**src/rtl/iic_byte_phy_if.sv**
```systemverilog
// Command/response channel between the I2C sequencing FSM and the byte PHY.
interface iic_byte_phy_if;
    logic       cmd_valid;
    logic       cmd_ready;
    logic [1:0] cmd_op;
    logic [7:0] cmd_data;
    logic       cmd_ack_in;
    logic       rsp_valid;
    logic [7:0] rsp_data;
    logic       rsp_nack;
    logic       bus_busy;

    modport master (
        output cmd_valid, cmd_op, cmd_data, cmd_ack_in,
        input  cmd_ready, rsp_valid, rsp_data, rsp_nack, bus_busy
    );

    modport slave (
        input  cmd_valid, cmd_op, cmd_data, cmd_ack_in,
        output cmd_ready, rsp_valid, rsp_data, rsp_nack, bus_busy
    );
endinterface

```
**src/rtl/iic_byte_phy.sv**
```systemverilog
// Byte-level I2C bus engine: START/WRITE/READ/STOP with quarter-bit timing
// and SCL clock stretching on open-drain SCL_T/SDA_T controls.
module iic_byte_phy #(
    parameter int QUARTER_DIV = 4
) (
    input  logic          clk_i2c,
    input  logic          reset,
    iic_byte_phy_if.slave cmd,
    input  logic          SCL_I,
    input  logic          SDA_I,
    output logic          SCL_T,
    output logic          SDA_T
);
    localparam int DW = $clog2(QUARTER_DIV);
    localparam int BW = $clog2(9);
    localparam logic [DW-1:0] DIV_LAST = DW'(QUARTER_DIV - 1);
    localparam logic [BW-1:0] BIT_ACK = BW'(8);

    localparam logic [1:0] OP_START = 2'b00;
    localparam logic [1:0] OP_WRITE = 2'b01;
    localparam logic [1:0] OP_READ  = 2'b10;
    localparam logic [1:0] OP_STOP  = 2'b11;

    typedef enum logic [2:0] {
        IDLE,
        START,
        BIT,
        STOP,
        RESP
    } state_t;

    state_t        state, state_nxt;
    logic [DW-1:0] div_cnt, div_nxt;
    logic [1:0]    q, q_nxt;
    logic [BW-1:0] bit_idx, bit_nxt;

    logic [1:0] op_r;
    logic [7:0] data_r;
    logic       ack_r;
    logic [7:0] shreg;
    logic       ack_smp;
    logic       busy_r, busy_nxt;
    logic [7:0] rdata_r, rdata_nxt;
    logic       rnack_r, rnack_nxt;
    logic       scl_nxt, sda_nxt;

    logic       accept, stretch, q_end, q_start;
    logic [1:0] op_sel;
    logic [7:0] data_sel;
    logic       ack_sel;
    logic       bit_val;

    assign cmd.cmd_ready = (state == IDLE);
    assign cmd.rsp_valid = (state == RESP);
    assign cmd.rsp_data  = rdata_r;
    assign cmd.rsp_nack  = rnack_r;
    assign cmd.bus_busy  = busy_r;

    always_ff @(posedge clk_i2c) begin
        if (reset) begin
            state   <= IDLE;
            div_cnt <= '0;
            q       <= '0;
            bit_idx <= '0;
        end else begin
            state   <= state_nxt;
            div_cnt <= div_nxt;
            q       <= q_nxt;
            bit_idx <= bit_nxt;
        end
    end

    always_comb begin
        accept    = cmd.cmd_valid && (state == IDLE);
        // A released SCL still read low means the slave is stretching.
        stretch   = SCL_T && !SCL_I;
        q_end     = (div_cnt == DIV_LAST) && !stretch;
        op_sel    = accept ? cmd.cmd_op : op_r;
        data_sel  = accept ? cmd.cmd_data : data_r;
        ack_sel   = accept ? cmd.cmd_ack_in : ack_r;
        state_nxt = state;
        div_nxt   = div_cnt;
        q_nxt     = q;
        bit_nxt   = bit_idx;
        q_start   = 1'b0;
        busy_nxt  = busy_r;
        rdata_nxt = rdata_r;
        rnack_nxt = rnack_r;

        if (state != IDLE && state != RESP && !stretch)
            div_nxt = q_end ? '0 : div_cnt + 1'b1;

        unique case (state)
            IDLE: begin
                if (accept) begin
                    div_nxt = '0;
                    q_nxt   = '0;
                    bit_nxt = '0;
                    unique case (cmd.cmd_op)
                        OP_START: begin
                            state_nxt = START;
                            busy_nxt  = 1'b1;
                        end
                        OP_STOP: state_nxt = busy_r ? STOP : RESP;
                        default: state_nxt = busy_r ? BIT : RESP;
                    endcase
                    q_start = (state_nxt != RESP);
                    if (state_nxt == RESP) begin
                        rdata_nxt = '0;
                        rnack_nxt = 1'b1;
                    end
                end
            end
            START, STOP: begin
                if (q_end) begin
                    if (q == 2'd3) begin
                        state_nxt = RESP;
                        rdata_nxt = '0;
                        rnack_nxt = 1'b0;
                        if (state == STOP) busy_nxt = 1'b0;
                    end else begin
                        q_nxt   = q + 1'b1;
                        q_start = 1'b1;
                    end
                end
            end
            BIT: begin
                if (q_end) begin
                    if (q != 2'd3) begin
                        q_nxt   = q + 1'b1;
                        q_start = 1'b1;
                    end else if (bit_idx != BIT_ACK) begin
                        bit_nxt = bit_idx + 1'b1;
                        q_nxt   = '0;
                        q_start = 1'b1;
                    end else begin
                        state_nxt = RESP;
                        rdata_nxt = (op_r == OP_READ) ? shreg : '0;
                        rnack_nxt = (op_r == OP_WRITE) && ack_smp;
                    end
                end
            end
            RESP:    state_nxt = IDLE;
            default: state_nxt = IDLE;
        endcase

        bit_val = 1'b1;
        if (bit_nxt == BIT_ACK)
            bit_val = (op_sel == OP_READ) ? ack_sel : 1'b1;
        else if (op_sel == OP_WRITE)
            bit_val = data_sel[3'd7 - bit_nxt[2:0]];

        // Line levels are loaded once, at the edge that opens a quarter.
        scl_nxt = SCL_T;
        sda_nxt = SDA_T;
        if (q_start) begin
            unique case (state_nxt)
                START: begin
                    unique case (q_nxt)
                        2'd0: sda_nxt = 1'b1;
                        2'd1: begin scl_nxt = 1'b1; sda_nxt = 1'b1; end
                        2'd2: begin scl_nxt = 1'b1; sda_nxt = 1'b0; end
                        default: begin scl_nxt = 1'b0; sda_nxt = 1'b0; end
                    endcase
                end
                BIT: begin
                    unique case (q_nxt)
                        2'd0: begin scl_nxt = 1'b0; sda_nxt = bit_val; end
                        2'd1, 2'd2: scl_nxt = 1'b1;
                        default: scl_nxt = 1'b0;
                    endcase
                end
                STOP: begin
                    unique case (q_nxt)
                        2'd0: begin scl_nxt = 1'b0; sda_nxt = 1'b0; end
                        2'd1, 2'd2: begin scl_nxt = 1'b1; sda_nxt = 1'b0; end
                        default: begin scl_nxt = 1'b1; sda_nxt = 1'b1; end
                    endcase
                end
                default: ;
            endcase
        end
    end

    always_ff @(posedge clk_i2c) begin
        if (reset) begin
            op_r    <= '0;
            data_r  <= '0;
            ack_r   <= 1'b0;
            shreg   <= '0;
            ack_smp <= 1'b0;
            busy_r  <= 1'b0;
            rdata_r <= '0;
            rnack_r <= 1'b0;
            SCL_T   <= 1'b1;
            SDA_T   <= 1'b1;
        end else begin
            busy_r  <= busy_nxt;
            rdata_r <= rdata_nxt;
            rnack_r <= rnack_nxt;
            SCL_T   <= scl_nxt;
            SDA_T   <= sda_nxt;
            if (accept) begin
                op_r   <= cmd.cmd_op;
                data_r <= cmd.cmd_data;
                ack_r  <= cmd.cmd_ack_in;
            end
            if (state == BIT && q == 2'd2 && q_end) begin
                if (bit_idx == BIT_ACK)
                    ack_smp <= SDA_I;
                else
                    shreg <= {shreg[6:0], SDA_I};
            end
        end
    end
endmodule

```
**src/flat_wrapper.sv**
```systemverilog
// flat-port wrapper written by rule: the top's interface ports become plain ports
module iic_byte_phy_flat 
#(
    parameter int QUARTER_DIV = 4
)
  (clk_i2c, reset, SCL_I, SDA_I, SCL_T, SDA_T, cmd_cmd_valid, cmd_cmd_op, cmd_cmd_data, cmd_cmd_ack_in, cmd_cmd_ready, cmd_rsp_valid, cmd_rsp_data, cmd_rsp_nack, cmd_bus_busy);
  iic_byte_phy_if cmd_i ();
  input  logic clk_i2c;
  input  logic reset;
  input  logic SCL_I;
  input  logic SDA_I;
  output logic SCL_T;
  output logic SDA_T;
  input wire logic [$bits(cmd_i.cmd_valid)-1:0] cmd_cmd_valid;
  input wire logic [$bits(cmd_i.cmd_op)-1:0] cmd_cmd_op;
  input wire logic [$bits(cmd_i.cmd_data)-1:0] cmd_cmd_data;
  input wire logic [$bits(cmd_i.cmd_ack_in)-1:0] cmd_cmd_ack_in;
  output wire logic [$bits(cmd_i.cmd_ready)-1:0] cmd_cmd_ready;
  output wire logic [$bits(cmd_i.rsp_valid)-1:0] cmd_rsp_valid;
  output wire logic [$bits(cmd_i.rsp_data)-1:0] cmd_rsp_data;
  output wire logic [$bits(cmd_i.rsp_nack)-1:0] cmd_rsp_nack;
  output wire logic [$bits(cmd_i.bus_busy)-1:0] cmd_bus_busy;
  assign cmd_i.cmd_valid = cmd_cmd_valid;
  assign cmd_i.cmd_op = cmd_cmd_op;
  assign cmd_i.cmd_data = cmd_cmd_data;
  assign cmd_i.cmd_ack_in = cmd_cmd_ack_in;
  assign cmd_cmd_ready = cmd_i.cmd_ready;
  assign cmd_rsp_valid = cmd_i.rsp_valid;
  assign cmd_rsp_data = cmd_i.rsp_data;
  assign cmd_rsp_nack = cmd_i.rsp_nack;
  assign cmd_bus_busy = cmd_i.bus_busy;
  iic_byte_phy #(.QUARTER_DIV(QUARTER_DIV)) u_core (.clk_i2c(clk_i2c), .reset(reset), .cmd(cmd_i), .SCL_I(SCL_I), .SDA_I(SDA_I), .SCL_T(SCL_T), .SDA_T(SDA_T));
endmodule
```
**config.mk**
```make
export PLATFORM = ihp-sg13g2
export DESIGN_NAME = iic_byte_phy_flat
export DESIGN_NICKNAME = d
export VERILOG_FILES = /design/src/rtl/iic_byte_phy_if.sv /design/src/rtl/iic_byte_phy.sv /design/src/flat_wrapper.sv
export SDC_FILE = /design/constraint.sdc
export NUM_CORES = 1
export LEC_CHECK = 0
export ABC_AREA = 1
export ABC_CLOCK_PERIOD_IN_PS = 2500
export BUFFER_PORTS_ARGS = -buffer_cell sg13g2_buf_2
export CAP_MARGIN = 15
export CORE_MARGIN = 20
export CORE_UTILIZATION = 35
export DETAILED_ROUTE_END_ITERATION = 10
export HOLD_SLACK_MARGIN = 0.05
export SYNTH_ARGS = -nofsm -noshare
export SYNTH_HDL_FRONTEND = slang
export SYNTH_SLANG_ARGS = --single-unit
export TNS_END_PERCENT = 5
```
**constraint.sdc**
```tcl
create_clock -name clk_i2c -period 2.5 [get_ports clk_i2c]
set_input_delay 0.125 -clock clk_i2c [delete_from_list [all_inputs] [get_ports clk_i2c]]
set_output_delay 0.125 -clock clk_i2c [all_outputs]
set_load 0.005 [all_outputs]
```
==> results of run 1 <==
[layout by cell type, fill, tap and decap left out]
cell type / instances
a21o_1: 2
a21oi_1: 21
a21oi_2: 1
a22oi_1: 4
and2_1: 1
and3_1: 2
buf_1: 11
buf_2: 29
buf_4: 9
dfrbpq_1: 43
inv_1: 42
inv_2: 1
inv_4: 1
nand2_1: 42
nand2_2: 9
nand2b_1: 14
nand3_1: 24
nor2_1: 39
nor2_2: 8
nor2b_1: 3
nor3_1: 7
nor3_2: 2
o21ai_1: 39
tiehi: 43
[area by class of cell]
type                            instances  area [µm²]  area share (%)
Inverter                               39       219.5           4.354
Timing Repair Buffer                   40       342.9           6.801
Tie cell                               43       312.1           6.189
Sequential cell                        43        2107           41.78
Multi-Input combinational cell        218        1903           37.75
Clock inverter                          5       27.22          0.5398
Clock buffer                            9       130.6           2.591
[tightest hold or removal path, stage by stage]
cell and delay (ps):
buf_2 60, inv_1 30, a21oi_1 50
[where the power goes]
group          switching, mW  internal, mW  total [mW]
Clock                  0.157         0.138       0.296
Sequential            0.0245          1.00        1.02
Combinational          0.205         0.114       0.319
Total                  0.386          1.25        1.64
[final timing paths]
kind / startpoint / to / slack [ps] / depth (start not counted)
worst max-delay path: u_core.q[1] / u_core.SDA_T / 1000 / 13
worst min-delay path: SDA_I / u_core.ack_smp / 70 / 3
worst max register to register: u_core.q[1] / u_core.SDA_T / 1000 / 13
worst min register to register: u_core.cmd.rsp_data[3] / u_core.cmd.rsp_data[3] / 290 / 2
[per-stage QoR]
step | util [%] | setup WS (ps) | hold slack [ps]
detailed placement | 41.62 | 1037 | 285.7
global placement | 41.62 | 979.4 | 278.9
CTS | 42.97 | 1028 | 51.33
global route | 42.97 | 872.3 | 50.35
finish | 42.97 | 1003 | 67.80
floorplan | - | 1257 | 224.5
[state kept, by name (all words and copies together) (netlist names), 2 cells and up]
signal               count
u_core.state             3
u_core.data_r            8
u_core.cmd.rsp_data      8
u_core.q                 2
u_core.shreg             8
u_core.op_r              2
u_core.div_cnt           2
u_core.bit_idx           4
[kinds of logic (layout without fill, tap and decap cells)]
| kind of cell | after synthesis | in the layout | share of synthesized area [%] |
|---|---|---|---|
| other cells | 1 | 43 | 0.1677 |
| flops | 43 | 43 | 48.66 |
| compound gates | 67 | 67 | 14.50 |
| simple gates | 151 | 151 | 29.46 |
| buf+inv | 48 | 93 | 7.209 |
[per-layer routing]
metal   global-route usage [%]  wire length (µm)
Metal2                   11.81              4083
Metal3                   8.081              3625
Metal4                       0               204
Metal5                       0                 0
==> flow_metrics.tcl, run 1 <==
set metrics [dict create \
    crit_buf_inv 0 \
    postCtsSetupBuffers 0 \
    slowest_delay_ps 230 \
    synth_warnings 1 \
    relSlewSlack_pct 80.80 \
    place_hpwl_mm 6.264 \
    drt_iter0_drc 117 \
    root_buffer "buf_4" \
    fin_skew_ps 6.419 \
    total_leakage_power_nw 427.4 \
    die_area_mm2 0.02287 \
    layout.cells.non_filler 397 \
    htreeDepth 3 \
    ys_seq_elements 43 \
    finalCriticalPeriod_ps 1497 \
    drt_wl_total_mm 7.912 \
    syn-instance-count 310 \
    cp-start-kind "register" \
    globalplace.congestion 0.4872 \
    p_total_mw 1.639 \
    holdBufCountCts 0 \
    tns_ps 0 \
    overflow 0 \
    max-vdd-ir-drop_v 0.001879 \
    synthFlopType "dfrbpq_1" \
    dp.cells 383 \
    yosys-top-cells-area "dfrbpq_1 (49%), o21ai_1 (8.2%), nand2_1 (7.0%)" \
    cp.required_ps 2620 \
    path_max_fanout 6 \
    final_area_mm2 0.005042 \
    clk_path_buf_depth 2 \
    hp-class "in -> reg" \
    vias_per_cell 5.292 \
    grtUsageTotal_pct 4.866 \
    syn_area_mm2 0.004329 \
    antenna_found_initial 0 \
    cts_buffers 9 \
    cp-end-kind "register" \
    nets 410 \
    drv_slew 0 \
    crit_family "simple AND/OR/NAND/NOR gates" \
    wire_per_inst_um 19.93 \
    post-route-period-util_pct 59.88 \
    clk_pin_slew_ps 50 \
    antenna_cells 0 \
    drv_fanout 0 \
    grt_pass1_vias 2153 \
    drive_gt1_share_pct 15.11 \
    well_tap_count 0 \
    cts_tree "built" \
    maxCapViolations 0 \
    synth_most_common_cell "dfrbpq_1" \
    cp_cell_sequence "nand2_2, nor3_2, nand2_1, nor3_1, nand2b_1, nand3_1, nand2_1, nand2_1, nand3_1, nand2_1, nand2_1, nand2_1, nand2_1" \
    portBuffers 29 \
    num_rows 28 \
    cp_common_cell "nand2_1" \
    rsz0062_at_grt "false" \
    first_pass_iters 4 \
    finalSetupViolCount 0 \
    grt_max_degree 9 \
    clock.fmax_mhz 667.9 \
    drc 0 \
    yosys.area.top_type "dfrbpq_1" \
    die_h_um 151.2 \
    yosys-top-cells-count "dfrbpq_1 (43), nand2_1 (42), nor2_1 (39), o21ai_1 (39), inv_1 (37)" \
    fp.dieW_um 151.2 \
    clk_latency_ps 230 \
    grt_pass1_wl_mm 12.76 \
    cts_sinks 43 \
    arrival_ps 1610 \
    tightest_slew_ps 481.4 \
    core_mm2 0.01174 \
    ys_types 25 \
    dr_total_vias 2101 \
    nFillCells 769 \
    ctsResizeCount 0 \
    dpl_cell_area_mm2 0.004884 \
    area_growth_pct 16.47 \
    synth_top_cell_area_share_pct 48.66 \
    final_antenna_net_count 0 \
    crit_type "reg -> reg" \
    status "completed" \
    synth-seq-area-share_pct 48.66 \
    hold_violations 0 \
    ios 30 \
    power_density_mw_per_mm2 325.1 \
    crit_path_top_delay_cell "dfrbpq_1" \
    syn_area_per_cell_um2 13.97 \
    start_util_pct 36.89 \
]
(Power assumes the default switching activity.)
==> inputs of run 2 (changes only) <==
--- a/config.mk
+++ b/config.mk
@@ -6,7 +6,7 @@
 export NUM_CORES = 1
 export LEC_CHECK = 0
 export ABC_AREA = 1
-export ABC_CLOCK_PERIOD_IN_PS = 2500
+export ABC_CLOCK_PERIOD_IN_PS = 1450
 export BUFFER_PORTS_ARGS = -buffer_cell sg13g2_buf_2
 export CAP_MARGIN = 15
 export CORE_MARGIN = 20
==> constraint.sdc (replaced) <==
create_clock -name clk_i2c -period 1.45 [get_ports clk_i2c]
set_input_delay 0.0725 -clock clk_i2c [delete_from_list [all_inputs] [get_ports clk_i2c]]
set_output_delay 0.0725 -clock clk_i2c [all_outputs]
set_load 0.005 [all_outputs]
==> run 2 against run 1 <==
Via count rose by 6.3%. Critical path depth shrank 4. Global-route usage barely moved. Clock-buffer cell count unchanged. Flip-flop and latch count unchanged. Worst setup slack worse by 920 ps. Sequential share of layout area decreased by 2.8 points. Register-to-register slack got worse by 920 ps. Highest routed layer unchanged.
==> flow_metrics.tcl, run 2 (synthesis gave the netlist of run 1 again) <==
set metrics [dict create \
    status "completed" \
    clock.fmax_mhz 730.7 \
    cts_sinks 43 \
    cp-end-kind "register" \
    tightest_slew_ps 229.8 \
    root_buffer "buf_4" \
    rsz0062_at_grt "true" \
    hold-path-endpoint "u_core.data_r[7]" \
    relSlewSlack_pct 90.83 \
    r2r_slack_ps 80 \
    place_hpwl_mm 6.299 \
    maxCapViolations 0 \
    nets 449 \
    grt_max_degree 9 \
    hold_ws_ps 70.77 \
    vias_per_cell 5.122 \
    crit_path_top_delay_cell "dfrbpq_2" \
    cts_tree "built" \
    dp_slack_ps -42.07 \
    final_util_pct 46.41 \
    dpl_cell_area_mm2 0.004961 \
    finalSetupViolCount 0 \
    worst_slack_ps 81.53 \
    cts_buffers 9 \
    globalplace.congestion 0.4857 \
    pwr-share-comb_pct 21.3 \
    rr_startpoint "u_core.bit_idx[1]" \
    hold_violations 0 \
    clk_pin_slew_ps 50 \
    start_util_pct 36.89 \
    crit_type "reg -> reg" \
    post-route-period-util_pct 94.38 \
    max-vdd-ir-drop_v 0.008663 \
    drt_wl_total_mm 8.233 \
    final_area_mm2 0.005447 \
    slowest_delay_ps 210 \
    die_h_um 151.2 \
    antenna_cells 0 \
    wire_per_inst_um 18.88 \
    ios 30 \
    grt_pass1_vias 2268 \
    dr_total_vias 2233 \
    nFillCells 759 \
    drc 0 \
    layout_commonest_cell "tiehi" \
    fp.dieW_um 151.2 \
    fin_skew_ps 8.496 \
    p_int_mw 2.213 \
    reg2reg_depth 9 \
    clk_path_buf_depth 2 \
    power_density_mw_per_mm2 535.9 \
    overflow 0 \
    min_from "cmd_cmd_data[7]" \
    seqPwrFrac_pct 60.6 \
    final_antenna_net_count 0 \
    arrival_ps 1470 \
    htreeDepth 3 \
    hp-class "in -> reg" \
    path_max_fanout 8 \
    well_tap_count 0 \
    clock_power_share_pct 18.1 \
    clk_latency_ps 240 \
    drv_fanout 0 \
    grtUsageTotal_pct 4.905 \
    grt_pass1_wl_mm 13.00 \
    power_switching_mw 0.7052 \
    rr_endpoint "u_core.cmd.rsp_data[0]" \
    total_leakage_power_nw 407.1 \
    num_rows 28 \
    switching_share_pct 24.16 \
    die_area_mm2 0.02287 \
    cp_cell_sequence "nor2_2, nand3_1, buf_1, buf_1, o21ai_1, nor2b_1, nor2_2, inv_1, o21ai_1" \
    core_mm2 0.01174 \
    area_growth_pct 25.82 \
    portBuffers 29 \
    cp.required_ps 1550 \
    drt_iter0_drc 77 \
    cp-start-kind "register" \
    drv_slew 0 \
    antenna_found_initial 0 \
    drive_gt1_share_pct 20.41 \
    first_pass_iters 4 \
    final_cell_mix "tiehi (43), inv_1 (41), buf_1 (41)" \
    finalCriticalPeriod_ps 1368 \
    min_path_cells 3 \
]
## run 2: cell count changes in the layout (fill, tap and decap cells not counted), moves of 3 or more
cell / before / now
buf_1: 11 / 41
nand2_2: 9 / 15
nor2_2: 8 / 11
dfrbpq_2: 0 / 9
buf_4: 9 / 13
nor2_1: 39 / 36
dfrbpq_1: 43 / 34
nand2_1: 42 / 36
buf_2: 29 / 32
## run 2: power groups by stage
stage,clock network [mW],registers (mW),logic (mW)
floorplan,0,1.77,0.402
global placement,0,1.79,0.553
detailed placement,0,1.79,0.555
CTS,0.552,1.76,0.561
global route,0.595,1.77,0.702
finish,0.527,1.77,0.622
## run 2: how the worst max path moves through the flow
stage | from | slack [ps] | endpoint | cells after the start
3_3_place_gp | u_core.q[1] | -10 | u_core.SDA_T | 13
6_report | u_core.bit_idx[1] | 80 | u_core.cmd.rsp_data[0] | 9
4_1_cts | u_core.q[1] | 7 | u_core.SDA_T | 15
5_1_grt | u_core.q[0] | -50 | u_core.SDA_T | 14
3_5_place_dp | u_core.q[1] | -40 | u_core.SDA_T | 13
2_1_floorplan | u_core.q[1] | 210 | u_core.SDA_T | 13
## run 2: stage by stage
stage / cells / setup TNS (ps) / power [mW]
after floorplan: 352 / 0 / 2.176
after global placement: 392 / -10.06 / 2.340
after detailed placement: 392 / -42.07 / 2.342
after CTS: 411 / 0 / 2.877
after global routing: 436 / -149.7 / 3.070
final: 436 / 0 / 2.919
## run 2: area by class of cell
cell class,instances,area (µm²),area share (%)
repair buffers,79,678.6,12.46
multi-input cells,218,1954,35.88
clock inverters,5,27.22,0.4997
inverters,39,221.4,4.064
clock buffers,9,130.6,2.398
tie cells,43,312.1,5.730
flip-flops and latches,43,2123,38.97
## run 2: what timing repair did
action,in CTS,in global routing
gates cloned,0,0
hold buffers,2,0
setup endpoints to repair,1,17
pin swaps,2,22
resized for setup,2,22
endpoints found under the hold margin,4,0
setup buffers,3,25
## run 2: worst max-delay path, delay by kind of cell (launching register included)
kind | cells | cell delay, ps
AOI/OAI and AO/OA | 2 | 290
buffers and inverters | 3 | 320
and+or+nand+nor | 4 | 410
DFF | 1 | 210
## run 2: per-layer routing
metal | wire length (µm) | vias to the layer above | track usage [%] | part of all wire, %
Metal1 | - | 1242 | - | -
Metal5 | 0 | - | 0 | 0
Metal2 | 4328 | 969 | 11.38 | 53
Metal4 | 133 | 0 | 0 | 1.6
Metal3 | 3771 | 22 | 8.546 | 46
==> inputs of run 3 (changes only) <==
--- a/config.mk
+++ b/config.mk
@@ -10,9 +10,10 @@
 export BUFFER_PORTS_ARGS = -buffer_cell sg13g2_buf_2
 export CAP_MARGIN = 15
 export CORE_MARGIN = 20
-export CORE_UTILIZATION = 35
+export CORE_UTILIZATION = 50
 export DETAILED_ROUTE_END_ITERATION = 10
 export HOLD_SLACK_MARGIN = 0.05
+export PLACE_DENSITY = 0.71
 export SYNTH_ARGS = -nofsm -noshare
 export SYNTH_HDL_FRONTEND = slang
 export SYNTH_SLANG_ARGS = --single-unit
==> run 3 against run 2 <==
Maximum frequency is 2.9% lower. Global-route usage is 1.5 points higher. Power is 0.40% lower. Worst hold slack better by 7.5 ps. Register-to-register slack worse by 40 ps. Sequential share of layout area is 0.79 points higher. Die area is 23% lower.
==> flow_metrics.tcl, run 3 (synthesis gave the netlist of run 1 again) <==
set metrics [dict create \
    grt_max_degree 9 \
    area_growth_pct 23.01 \
    reg2reg_depth 14 \
    antenna_found_initial 0 \
    cts_tree "built" \
    maxCapViolations 0 \
    crit_type "reg -> reg" \
    drc 0 \
    antenna_cells 0 \
    hold_violations 0 \
    cp-end-kind "register" \
    final_cell_mix "tiehi (43), inv_1 (42), nor2_1 (39), o21ai_1 (39), nand2_1 (39)" \
    fp.dieW_um 133.1 \
    num_rows 23 \
    max-vdd-ir-drop_v 0.004132 \
    cp-startpoint "u_core.SCL_T" \
    final_antenna_net_count 0 \
    rsz0062_at_grt "true" \
    power_switching_mw 0.6952 \
    min_from "cmd_cmd_ack_in" \
    hold_ws_ps 78.24 \
    hp-class "in -> reg" \
    first_pass_iters 4 \
    grt_pass1_wl_mm 12.64 \
    path_max_fanout 4 \
    min_path_cells 3 \
    drive_gt1_share_pct 18.96 \
    well_tap_count 0 \
    vias_per_cell 5.206 \
    cp-start-kind "register" \
    regArea_mm2 0.002117 \
    drt_iter0_drc 117 \
    relSlewSlack_pct 89.55 \
    nets 435 \
    dr_total_vias 2197 \
    start_util_pct 53.75 \
    total_leakage_power_nw 191.7 \
    wl_metal2_mm 4.315 \
    p_int_mw 2.212 \
    clk_latency_ps 230 \
    grt_pass1_vias 2192 \
    status "completed" \
    wl_metal4_um 204 \
    switching_share_pct 23.91 \
    clock.fmax_mhz 709.5 \
    portBuffers 29 \
    finalSetupViolCount 0 \
    finalCriticalPeriod_ps 1409 \
    arrival_ps 1520 \
    seqPwrFrac_pct 60.9 \
    multiInputGateArea_mm2 0.001938 \
    final_util_pct 66.12 \
    root_buffer "buf_4" \
    globalplace.congestion 0.4848 \
    nFillCells 424 \
    place_hpwl_mm 6.143 \
    drv_slew 0 \
    htreeDepth 3 \
    layout_commonest_cell "tiehi" \
    die_area_mm2 0.01770 \
    pwr-share-comb_pct 21.3 \
    clk_path_buf_depth 2 \
    core_mm2 0.008054 \
    drt_wl_total_mm 7.996 \
    clock_power_share_pct 17.8 \
    tightest_slew_ps 262.1 \
    wire_per_inst_um 18.95 \
    drv_fanout 0 \
    routed-wl-metal3_mm 3.476 \
    ios 30 \
    cts_buffers 9 \
    die_h_um 133.1 \
    clk_pin_slew_ps 40 \
    power_density_mw_per_mm2 545.9 \
    fin_skew_ps 4.229 \
    rr_startpoint "u_core.SCL_T" \
    grtUsageTotal_pct 6.376 \
    cp.required_ps 1560 \
    overflow 0 \
    cts_sinks 43 \
    post-route-period-util_pct 97.20 \
]
==> run 3: cell count changes in the layout (fill, tap and decap cells not counted), sizes merged <==
cell | before | now
buf | 86 | 72
==> run 3: worst paths after layout <==
| path | endpoint | slack, ps |
|---|---|---|
| worst min register to register | u_core.cmd.rsp_data[1] | 290 |
| worst max-delay path | u_core.SCL_T | 40 |
| worst max register to register | u_core.SCL_T | 40 |
| worst min-delay path | u_core.ack_r | 80 |
==> run 3: power by group through the flow <==
stage / combinational, mW / clock, mW / sequential, mW
after floorplan: 0.402 / 0 / 1.77
after CTS: 0.585 / 0.531 / 1.77
after global routing: 0.709 / 0.570 / 1.77
after global placement: 0.566 / 0 / 1.79
final: 0.621 / 0.516 / 1.77
after detailed placement: 0.578 / 0 / 1.79
==> run 3: critical path, cell delays in order (launching register included) <==
cell,delay [ps]
dfrbpq_2,200
inv_1,40
nor2_2,50
nor2_2,70
buf_1,130
o21ai_1,60
nand2_1,60
nand2_1,50
a22oi_1,160
buf_1,120
nand2_2,50
nand2b_1,50
a21o_1,120
nor2_1,40
nand2b_1,90
==> run 3: cell type report <==
cell class | count | share of cell area (%)
tie | 43 | 5.860
inverter | 39 | 4.123
clock buffer | 9 | 2.453
multi-input combinational | 218 | 36.39
timing repair buffer | 65 | 10.90
clock inverter | 5 | 0.5111
sequential | 43 | 39.76
==> run 3: through the flow <==
step	cell area (µm²)	setup WS, ps	TNS [ps]	power, mW	instances
after global routing	5325	-79.83	-161.7	3.054	422
after CTS	5182	15.97	0	2.882	410
final	5325	40.60	0	2.907	422
after global placement	4970	-10.04	-10.04	2.354	391
after floorplan	4634	206.7	0	2.176	352
after detailed placement	4970	-5.898	-5.898	2.366	391
==> run 3: what timing repair did <==
item / CTS / global route
pin swaps: 1 / 12
resized for setup: 0 / 15
hold endpoints to repair: 5 / 0
endpoints found under the setup margin: 1 / 10
setup buffers: 3 / 12
hold buffers: 2 / 0
==> run 3: layer usage <==
metal	part of all wire, %	vias to the layer above	global-route usage [%]
Metal5	0	-	0
Metal3	43	35	10.13
Metal2	54	947	16.13
Metal1	-	1215	-
Metal4	2.6	0	0
